## src/rtl/alu_operand_sequencer_pkg.sv

```systemverilog
// Shared definitions for the ALU operand sequencer: state encodings and default widths.
package alu_operand_sequencer_pkg;

  localparam int unsigned NB_DATA_DEF     = 8;
  localparam int unsigned NB_OP_DEF       = 6;
  localparam int unsigned NB_STATE        = 2;
  localparam int unsigned DBNC_CYCLES_DEF = 1000000;

  localparam logic [NB_STATE-1:0] ST_LOAD_A  = 2'b00;
  localparam logic [NB_STATE-1:0] ST_LOAD_B  = 2'b01;
  localparam logic [NB_STATE-1:0] ST_LOAD_OP = 2'b10;
  localparam logic [NB_STATE-1:0] ST_SHOW    = 2'b11;

endpackage

```

## src/rtl/alu_operand_sequencer_btn_debounce.sv

```systemverilog
// Button conditioner: 2-FF synchronizer, stability counter and rising-edge pulse.
module alu_operand_sequencer_btn_debounce #(
  parameter int unsigned DBNC_CYCLES = 1000000
) (
  input  logic i_clk,
  input  logic i_reset,
  input  logic i_btn,
  output logic o_pulse
);

  localparam int unsigned NB_CNT = (DBNC_CYCLES > 1) ? $clog2(DBNC_CYCLES) : 1;
  localparam logic [NB_CNT-1:0] CNT_LAST = NB_CNT'(DBNC_CYCLES - 1);

  logic [1:0]        sync_q;
  logic              stable_q;
  logic              stable_d;
  logic              stable_dly_q;
  logic              pulse_q;
  logic [NB_CNT-1:0] cnt_q;
  logic [NB_CNT-1:0] cnt_d;

  // Count only while the synced level disagrees with the accepted level; any bounce back restarts.
  always_comb begin
    cnt_d    = cnt_q;
    stable_d = stable_q;
    if (sync_q[1] == stable_q) begin
      cnt_d = '0;
    end else if (cnt_q == CNT_LAST) begin
      stable_d = sync_q[1];
      cnt_d    = '0;
    end else begin
      cnt_d = cnt_q + NB_CNT'(1);
    end
  end

  always_ff @(posedge i_clk or negedge i_reset) begin
    if (!i_reset) begin
      sync_q       <= '0;
      stable_q     <= 1'b0;
      stable_dly_q <= 1'b0;
      pulse_q      <= 1'b0;
      cnt_q        <= '0;
    end else begin
      sync_q       <= {sync_q[0], i_btn};
      stable_q     <= stable_d;
      stable_dly_q <= stable_q;
      pulse_q      <= stable_q & ~stable_dly_q;
      cnt_q        <= cnt_d;
    end
  end

  assign o_pulse = pulse_q;

endmodule

```

## src/rtl/alu_operand_sequencer.sv

```systemverilog
// Single-button ALU front end: STEP walks A -> B -> OP -> SHOW, CLR restarts; result held on LEDs.
module alu_operand_sequencer
  import alu_operand_sequencer_pkg::*;
#(
  parameter int unsigned NB_DATA     = NB_DATA_DEF,
  parameter int unsigned NB_OP       = NB_OP_DEF,
  parameter int unsigned DBNC_CYCLES = DBNC_CYCLES_DEF
) (
  input  logic                i_clk,
  input  logic                i_reset,
  input  logic [NB_DATA-1:0]  i_dataSw,
  input  logic [NB_OP-1:0]    i_opSw,
  input  logic                i_btnStep,
  input  logic                i_btnClr,
  input  logic [NB_DATA-1:0]  i_aluResult,
  input  logic                i_aluOverflow,
  output logic [NB_DATA-1:0]  o_dataA,
  output logic [NB_DATA-1:0]  o_dataB,
  output logic [NB_OP-1:0]    o_op,
  output logic [NB_DATA-1:0]  o_resultLed,
  output logic                o_overflowLed,
  output logic                o_resultValid,
  output logic [NB_STATE-1:0] o_stateLed
);

  logic step_pulse;
  logic clr_pulse;

  logic [NB_STATE-1:0] state_q,    state_d;
  logic [NB_DATA-1:0]  data_a_q,   data_a_d;
  logic [NB_DATA-1:0]  data_b_q,   data_b_d;
  logic [NB_OP-1:0]    op_q,       op_d;
  logic [NB_DATA-1:0]  result_q,   result_d;
  logic                overflow_q, overflow_d;
  logic                valid_q,    valid_d;

  alu_operand_sequencer_btn_debounce #(
    .DBNC_CYCLES (DBNC_CYCLES)
  ) u_dbnc_step (
    .i_clk   (i_clk),
    .i_reset (i_reset),
    .i_btn   (i_btnStep),
    .o_pulse (step_pulse)
  );

  alu_operand_sequencer_btn_debounce #(
    .DBNC_CYCLES (DBNC_CYCLES)
  ) u_dbnc_clr (
    .i_clk   (i_clk),
    .i_reset (i_reset),
    .i_btn   (i_btnClr),
    .o_pulse (clr_pulse)
  );

  // Next state and register updates; clear overrides a coincident step.
  always_comb begin
    state_d    = state_q;
    data_a_d   = data_a_q;
    data_b_d   = data_b_q;
    op_d       = op_q;
    result_d   = result_q;
    overflow_d = overflow_q;
    valid_d    = valid_q;

    if (clr_pulse) begin
      state_d    = ST_LOAD_A;
      data_a_d   = '0;
      data_b_d   = '0;
      op_d       = '0;
      result_d   = '0;
      overflow_d = 1'b0;
      valid_d    = 1'b0;
    end else begin
      case (state_q)
        ST_LOAD_A: begin
          if (step_pulse) begin
            data_a_d = i_dataSw;
            state_d  = ST_LOAD_B;
          end
        end
        ST_LOAD_B: begin
          if (step_pulse) begin
            data_b_d = i_dataSw;
            state_d  = ST_LOAD_OP;
          end
        end
        ST_LOAD_OP: begin
          if (step_pulse) begin
            op_d    = i_opSw;
            state_d = ST_SHOW;
          end
        end
        ST_SHOW: begin
          // Valid low in SHOW marks the first cycle, when the ALU already sees the new opcode.
          if (step_pulse) begin
            state_d = ST_LOAD_A;
            valid_d = 1'b0;
          end else if (!valid_q) begin
            result_d   = i_aluResult;
            overflow_d = i_aluOverflow;
            valid_d    = 1'b1;
          end
        end
        default: begin
          state_d = ST_LOAD_A;
        end
      endcase
    end
  end

  always_ff @(posedge i_clk or negedge i_reset) begin
    if (!i_reset) begin
      state_q    <= ST_LOAD_A;
      data_a_q   <= '0;
      data_b_q   <= '0;
      op_q       <= '0;
      result_q   <= '0;
      overflow_q <= 1'b0;
      valid_q    <= 1'b0;
    end else begin
      state_q    <= state_d;
      data_a_q   <= data_a_d;
      data_b_q   <= data_b_d;
      op_q       <= op_d;
      result_q   <= result_d;
      overflow_q <= overflow_d;
      valid_q    <= valid_d;
    end
  end

  assign o_dataA       = data_a_q;
  assign o_dataB       = data_b_q;
  assign o_op          = op_q;
  assign o_resultLed   = result_q;
  assign o_overflowLed = overflow_q;
  assign o_resultValid = valid_q;
  assign o_stateLed    = state_q;

endmodule

```

## config.mk

```make
export PLATFORM = asap7
export DESIGN_NAME = alu_operand_sequencer
export DESIGN_NICKNAME = d
export VERILOG_FILES = /design/src/rtl/alu_operand_sequencer_pkg.sv /design/src/rtl/alu_operand_sequencer_btn_debounce.sv /design/src/rtl/alu_operand_sequencer.sv
export SDC_FILE = /design/constraint.sdc
export NUM_CORES = 1
export LEC_CHECK = 0
export BUFFER_PORTS_ARGS = -buffer_cell BUFx2_ASAP7_75t_R
export CAP_MARGIN = 20
export CORE_ASPECT_RATIO = 1.5
export CORE_MARGIN = 1.2
export CORE_UTILIZATION = 30
export CORNER = TC
export DETAILED_ROUTE_END_ITERATION = 10
export MAX_ROUTING_LAYER = M5
export PLACE_DENSITY_LB_ADDON = 0.25
export SYNTH_ARGS = -nofsm -noshare
export SYNTH_HDL_FRONTEND = slang
export SYNTH_SLANG_ARGS = --single-unit
```

## constraint.sdc

```tcl
# times in ps, capacitances in fF
create_clock -name i_clk -period 240 [get_ports i_clk]
set_input_delay 48 -clock i_clk [delete_from_list [all_inputs] [get_ports i_clk]]
set_output_delay 48 -clock i_clk [all_outputs]
set_load 2 [all_outputs]
```

## Yosys cells after proc, flatten, opt, wreduce, memory -nomap -nowiden

Index checks and enable logic that the tools add are counted.

| word-level totals | value |
|---|---|
| bits of input ports | 27 |
| output and inout bits | 34 |
| flip-flop bits (word level) | 84 |

| cells by class | value |
|---|---|
| equality and inequality tests | 13 |
| add/subtract/negate cells | 2 |
| reductions and logical operators | 13 |
| mux-type cells | 29 |
| bitwise operators | 6 |

Operator list:

| kind | number |
|---|---|
| two-way mux 20 bit | 4 |
| two-way mux 8 bit | 9 |
| adder 20 x 1 -> 20 bit (second input constant) | 2 |
| == test 20 bit (second input constant) | 2 |
| two-way mux 6 bit | 3 |
| != test 3 x 1 -> 1 bit (second input constant) | 4 |
| two-way mux 2 bit | 5 |
| AND reduction 2 bit | 5 |
| nonzero test 2 bit | 5 |
| one-hot mux 2 bit (4 select lines) | 1 |
| two-way mux 1 bit | 7 |
| == test 2 bit (second input constant) | 2 |
| != test 2 x 1 -> 1 bit (second input constant) | 2 |
| NOT 1 bit | 4 |
| AND reduction 4 bit | 1 |
| AND reduction 3 bit | 1 |
| AND 1 bit | 2 |
| == test 1 bit | 2 |
| == test 2 x 1 -> 1 bit (second input constant) | 1 |
| logical NOT 2 bit | 1 |

## Longest topological paths before layout

Gate-level depths: netlist (run 1).

| depth | value |
|---|---|
| word-level depth | 4 |
| gate-level depth with buffers | 6 |
| depth with buffers taken out | 4 |

## Modules after synthesis

From an unflattened synthesis (run 1), not the netlist that was laid out.

| unflattened totals | value |
|---|---|
| cells, all modules | 422 |
| area, all modules | 62.986 um2 |

Modules (own cells, without submodules):

| module | area each (um2) | sequential area each (um2) | cells an instance | instances |
|---|---|---|---|---|
| alu_operand_sequencer_btn_debounce | 18.035 | 9.477 | 114 | 2 |
| alu_operand_sequencer | 26.915 | 12.889 | 194 | 1 |

## Worst setup path after synthesis (run 1)

Ideal clock, no wire load.

| timing | value |
|---|---|
| path kind | register to register |
| from | register u_dbnc_clr.cnt_q[0] |
| to | register u_dbnc_clr.cnt_q[19] |
| data arrival time | 267.9 ps |
| slack | -36.5 ps |
| setup time | 8.5 ps |
| cell stages (with the launch flop) | 6 |
| data required time | 231.5 ps |
| cells stage by stage | DFFASRHQNx1 > OR5x1 > BUFx6f > OR2x2 > OR4x2 > OA211x2 |

| on the way | value |
|---|---|
| longest elaborated chain between the ends | 3 |
| elaborated cells between the ends (all ways) | 4 |

RTL lines:

| what | RTL line | RTL |
|---|---|---|
| from (decl) | alu_operand_sequencer_btn_debounce.sv:19 | `logic [NB_CNT-1:0] cnt_q;` |
| from (signal assigned) | alu_operand_sequencer_btn_debounce.sv:48 | `cnt_q <= cnt_d;` |
| adder 20 x 1 -> 20 bit or == test 20 bit (tied branches) | alu_operand_sequencer_btn_debounce.sv:32, alu_operand_sequencer_btn_debounce.sv:28 |  |
| two-way mux 20 bit (*) | alu_operand_sequencer_btn_debounce.sv:28 | `end else if (cnt_q == CNT_LAST) begin` |
| two-way mux 20 bit (*) | alu_operand_sequencer_btn_debounce.sv:26 | `if (sync_q[1] == stable_q) begin` |
| named net u_dbnc_clr.cnt_d[19] | alu_operand_sequencer_btn_debounce.sv:20 | `logic [NB_CNT-1:0] cnt_d;` |

Mark *: on every way through the listed nets, which the timed path passes. The rest lies on a longest branch.
A chain may end at the register's enable or synchronous reset.

## Worst setup path in the final report (run 1)

| timing | value |
|---|---|
| from | register u_dbnc_clr.cnt_q[3] |
| to | register u_dbnc_clr.cnt_q[10] |

Same word-level chain as after synthesis.

==> results of run 1 <==
-- report_power, final --
group          total (uW)  internal, uW  switching, uW
Combinational        47.5          18.8           28.7
Sequential            236           233           2.64
Clock                 251          96.2            155
Total                 535           348            187
-- logic make-up after synthesis --
family | share of synthesized area (%)
AND/OR/NAND/NOR | 25.0
XOR/XNOR | 2.45
buffers and inverters | 6.79
flip-flops | 54.1
AO/OA/AOI/OAI | 11.6
other | 0.0744
-- per-layer routing --
layer  GRT usage [%]  vias to the layer above  part of all wire, %
M5              1.99                        0                  3.4
M3              12.7                      165                   54
M2              11.5                     2411                   38
M4              1.10                       37                  4.5
M1                 -                     1684                    -
M7                 -                        -                    0
M6                 -                        0                    0
-- through the flow --
| step | std cells | power (uW) |
|---|---|---|
| 2_1_floorplan | 476 | 265 |
| 3_3_place_gp | 697 | 285 |
| 3_5_place_dp | 697 | 285 |
| 4_1_cts | 734 | 539 |
| 5_1_grt | 741 | 555 |
| 6_report | 741 | 535 |
-- repair_timing --
action / 4_1_cts / 5_1_grt
hold buffers: 9 / 2
endpoints found under the setup margin: 29 / 33
hold endpoints to repair: 22 / 2
gates cloned: 0 / 0
gates resized for setup: 8 / 3
pin swaps: 15 / 7
setup buffers: 12 / 5
-- synth_stat cells, drive strengths merged --
cell type / number / area share, %
AND4: 15 / 2.7
NOR2: 9 / 1.3
BUF: 13 / 1.7
AOI21: 5 / 0.99
AND5: 4 / 0.79
OR2: 12 / 1.8
INV: 68 / 5.1
NOR3: 2 / 0.55
OA21: 1 / 0.17
OR3: 21 / 3.1
OR4: 17 / 3.0
XOR2: 5 / 1.4
TIEHI: 1 / 0.074
DFFASRHQN: 84 / 54
AO31: 3 / 1.2
NAND2: 25 / 3.7
OR5: 4 / 0.79
OA211: 12 / 2.4
AO21: 25 / 3.7
AO22: 6 / 1.3
OAI21: 9 / 1.8
AND2: 10 / 1.5
AND3: 38 / 5.7
XNOR2: 4 / 1.1
-- critical path, cell delays in order, from the launching register on --
cell	delay (ps)
DFFASRHQNx1	64
BUFx3	24
OR4x1	51
OR3x1	39
BUFx3	23
OAI21x1	11
AND3x1	25
-- state kept, by name (all words and copies together) (netlist names) --
signal,cells
u_dbnc_step.sync_q,2
u_dbnc_clr.stable_q,1
o_op,6
u_dbnc_clr.o_pulse,1
o_stateLed,2
u_dbnc_clr.cnt_q,20
o_dataB,8
o_dataA,8
o_overflowLed,1
u_dbnc_step.o_pulse,1
u_dbnc_step.stable_dly_q,1
o_resultValid,1
o_resultLed,8
u_dbnc_clr.stable_dly_q,1
u_dbnc_step.cnt_q,20
u_dbnc_step.stable_q,1
u_dbnc_clr.sync_q,2
-- area by class of cell --
type,count,area [um^2]
fillers,1001,111
flip-flops and latches,84,31.8
multi-input cells,227,23.2
repair buffers,138,11.4
tie cells,84,3.67
well taps,124,3.62
inverters,68,3.00
clock buffers,10,1.09
clock inverters,6,0.583
-- final timing paths --
path | start | to | slack, ps
max in group asynchronous | i_reset | u_dbnc_clr.cnt_q[8] | 142
hold / removal | i_reset | o_op[4] | 4
min in group i_clk | i_aluResult[3] | o_resultLed[3] | 8
hold reg to reg | u_dbnc_step.sync_q[0] | u_dbnc_step.sync_q[1] | 46
setup / recovery | u_dbnc_clr.cnt_q[3] | u_dbnc_clr.cnt_q[10] | -13
setup reg to reg | u_dbnc_clr.cnt_q[3] | u_dbnc_clr.cnt_q[10] | -13
==> results.cfg, run 1 <==
[outcome]
run_status = complete, but fails checks
violations = negative setup slack

[worst_setup_path]
crit_path_end_kind = register
criticalPathCategory = reg -> reg
arrival_ps = 302
rr_worst_depth = 6
cp-start-kind = register
worstPathMaxFanout = 4
required_ps = 289

[placed_design]
gp_congestion = 0.594
placed_area_um2 = 74.0
numPortBuffers = 60
pre_cts_slack_ps = -21.8
hpwl_um = 937

[synth]
yosys.cell_types.count = 28
synth-warning-count = 1
synthCells = 393
ys_seq_area_share_pct = 54.1
syn_area_um2 = 58.8
ys_seq_elements = 84
synth.avg_cell_area_um2 = 0.150

[clock_tree]
clk_latency_ps = 65
cts-root-buf = BUFx4
htree_levels = 3
clockBufferDepth = 2
numCtsBuffers = 9
clock_sinks = 84
cts_tree = done
clkSlewWorstSetupHoldPaths_ps = 28

[power_and_ir_drop]
vdd_drop_max_uv = 2290
power.leakage_uw = 0.0636
power_density_nw_per_um2 = 6820

[grt]
grt_pass1_vias = 4253
grt_pass1_wl_mm = 2.03
grt_usage_pct = 7.36
overflow = 0
grt_max_degree = 40

[drt]
drtPass1Iterations = 4
vias = 4297
totalWireLength_mm = 1.23
drc_errors = 0
wl_m2_um = 462
post_drt_wl_per_cell_um = 1.65
m4_length_um = 55
via_per_inst = 5.80
ant_nets = 0
drt_iter0_markers = 96
dr_wl_m3_um = 666

[sta]
tightest_slew_ps = 90.6
holdWs_ps = 4.44
maxSlewHeadroom_pct = 71.7
fin_crit_sh_pct = 105
min_period_ps = 253
skew_ps = 4.61
drv_slew = 0
worst_slack_ps = -13.0
fin_tns_setup_ps = -155
fmax_mhz = 3950
setup_viol = 23
rsz0062_at_grt = true
finalHoldViolations = 0

[final_layout]
drive_gt1_share_pct = 34.8
mostFrequentLayoutCells = 84 x DFFASRHQNx1, 84 x TIEHIx1, 70 x BUFx2
utilization_pct = 41.3
syn2layout_area_growth_pct = 33.3
fin_area_um2 = 78.4
fin_nets = 639
diodes = 0

[hold_path]
hold_path_class = in -> async

[floorplanning]
ioPinCount = 61
core.rowCount = 62
start_util_pct = 31.0
die_h_um = 19.5
die_area_um2 = 270
core_area_um2 = 190
die_w_um = 13.8

[run]
cap_violations = 0
No activity file was read; power rests on OpenSTA's default activity.
==> inputs of run 2 (changes only) <==
- HOLD_SLACK_MARGIN: unset -> 12.0
- TNS_END_PERCENT: unset -> 20
- clock period: 240 -> 280 ps (I/O delays scaled with it)
==> results.cfg, run 2 (synthesized netlist as in run 1, its figures left out) <==
[placed_design]
hpwl_um = 887
gp_congestion = 0.600
numPortBuffers = 60
placed_cells = 668

[sta]
tightest_slew_ps = 138
maxSlewHeadroom_pct = 56.9
min_period_ps = 275
fin_crit_sh_pct = 98.0
setup_viol = 0
holdWs_ps = 13.8
drv_slew = 0
fin_tns_setup_ps = 0
rsz0062_at_grt = false
fmax_mhz = 3640
skew_ps = 5.80
finalHoldViolations = 0

[final_layout]
fin_nets = 597
reg_top3 = u_dbnc_clr.cnt_q x20, u_dbnc_step.cnt_q x20
syn2layout_area_growth_pct = 26.4
drive_gt1_share_pct = 28.9
regArea_um2 = 31.8
multi_input_comb_area_um2 = 22.9
nFillCells = 953
diodes = 0
mostFrequentLayoutCells = 84 x DFFASRHQNx1, 84 x TIEHIx1, 72 x BUFx2
final_cells = 699

[grt]
grt_usage_pct = 7.19
grt_pass1_vias = 4120
grt_pass1_wl_mm = 1.98
overflow = 0
grt_max_degree = 71

[clock_tree]
clock_sinks = 84
htree_levels = 3
numCtsBuffers = 9
clkSlewWorstSetupHoldPaths_ps = 30
clockBufferDepth = 2
cts-root-buf = BUFx4
clk_latency_ps = 67
cts.repair.resized = 0
cts_tree = done

[worst_setup_path]
worstPathMaxFanout = 5
criticalPathCategory = reg -> reg
critPathBufInv = 1
arrival_ps = 335
slowest_delay_ps = 78
cp-start-kind = register
cp_top_family = simple AND/OR/NAND/NOR gates
required_ps = 341
crit_chain = OR5x1 -> OR2x2 -> OR4x2 -> BUFx3 -> AND4x2
cpMaxStageDelayCell = DFFASRHQNx1
crit_path_end_kind = register

[drt]
wl_m2_um = 448
post_drt_wl_per_cell_um = 1.70
dr_wl_m3_um = 627
via_per_inst = 5.92
totalWireLength_mm = 1.19
ant_nets = 0
m4_length_um = 66
drtPass1Iterations = 3
drc_errors = 0
vias = 4139
drt_iter0_markers = 95
top_layer = M5

[power_and_ir_drop]
power_density_nw_per_um2 = 6130
power.leakage_uw = 0.0536
vdd_drop_max_uv = 2030
p_total_uw = 456

[floorplanning]
ioPinCount = 61
die_h_um = 19.5
die_area_um2 = 270
core_area_um2 = 190
die_w_um = 13.8
start_util_pct = 31.0
core.rowCount = 62

[run]
cap_violations = 0

[outcome]
run_status = finished clean

[hold_path]
hold_path_class = in -> async
run 2: area by class of cell:
cell class / count / area share, %
sequential: 84 / 42.8
multi-input combinational: 227 / 30.8
timing repair buffer: 96 / 10.0
tie: 84 / 4.94
tap: 124 / 4.86
inverter: 68 / 4.00
clock buffer: 10 / 1.47
clock inverter: 6 / 1.04
run 2: worst paths after layout:
path,slack [ps],end,cells after the start,from
min,14,u_dbnc_clr.cnt_q[1],3,i_reset
min reg2reg,46,u_dbnc_step.sync_q[1],1,u_dbnc_step.sync_q[0]
max reg2reg,5,u_dbnc_clr.cnt_q[17],5,u_dbnc_clr.cnt_q[1]
max,5,u_dbnc_clr.cnt_q[17],5,u_dbnc_clr.cnt_q[1]
min in group i_clk,16,o_resultLed[0],2,i_aluResult[0]
max in group asynchronous,208,o_resultLed[2],3,i_reset
run 2: where the power goes:
part | internal [uW] | total, uW | leakage, uW | switching, uW
clock | 82.0 | 215 | 0.00199 | 133
sequential | 200 | 203 | 0.0120 | 2.76
combinational | 14.6 | 38.3 | 0.0396 | 23.7
run 2: metrics by stage:
step           area, um^2  util [%]  setup slack [ps]
2_1_floorplan        62.4         -              3.55
3_3_place_gp         71.4      37.6              14.8
3_5_place_dp         71.4      37.6              10.9
4_1_cts              74.1      39.0              5.11
5_1_grt              74.4      39.2             0.837
6_report             74.4      39.2              5.47
run 2: per-layer routing:
layer	track usage, %	up-vias
M1	-	1601
M2	11.8	2336
M3	11.9	165
M4	1.31	37
M5	1.81	0
M6	-	0
M7	-	-
run 2: timing repair:
item / 4_1_cts / 5_1_grt
hold buffers: 12 / 0
endpoints found under the setup margin: 0 / 6
setup buffers: 0 / 3
endpoints found under the hold margin: 22 / 0
run 2: worst reg2reg max path, delay by kind of cell (launching register included):
family	cells	stage delay, ps
AND/OR/NAND/NOR	4	165
flip-flops	1	78
buffers and inverters	1	26
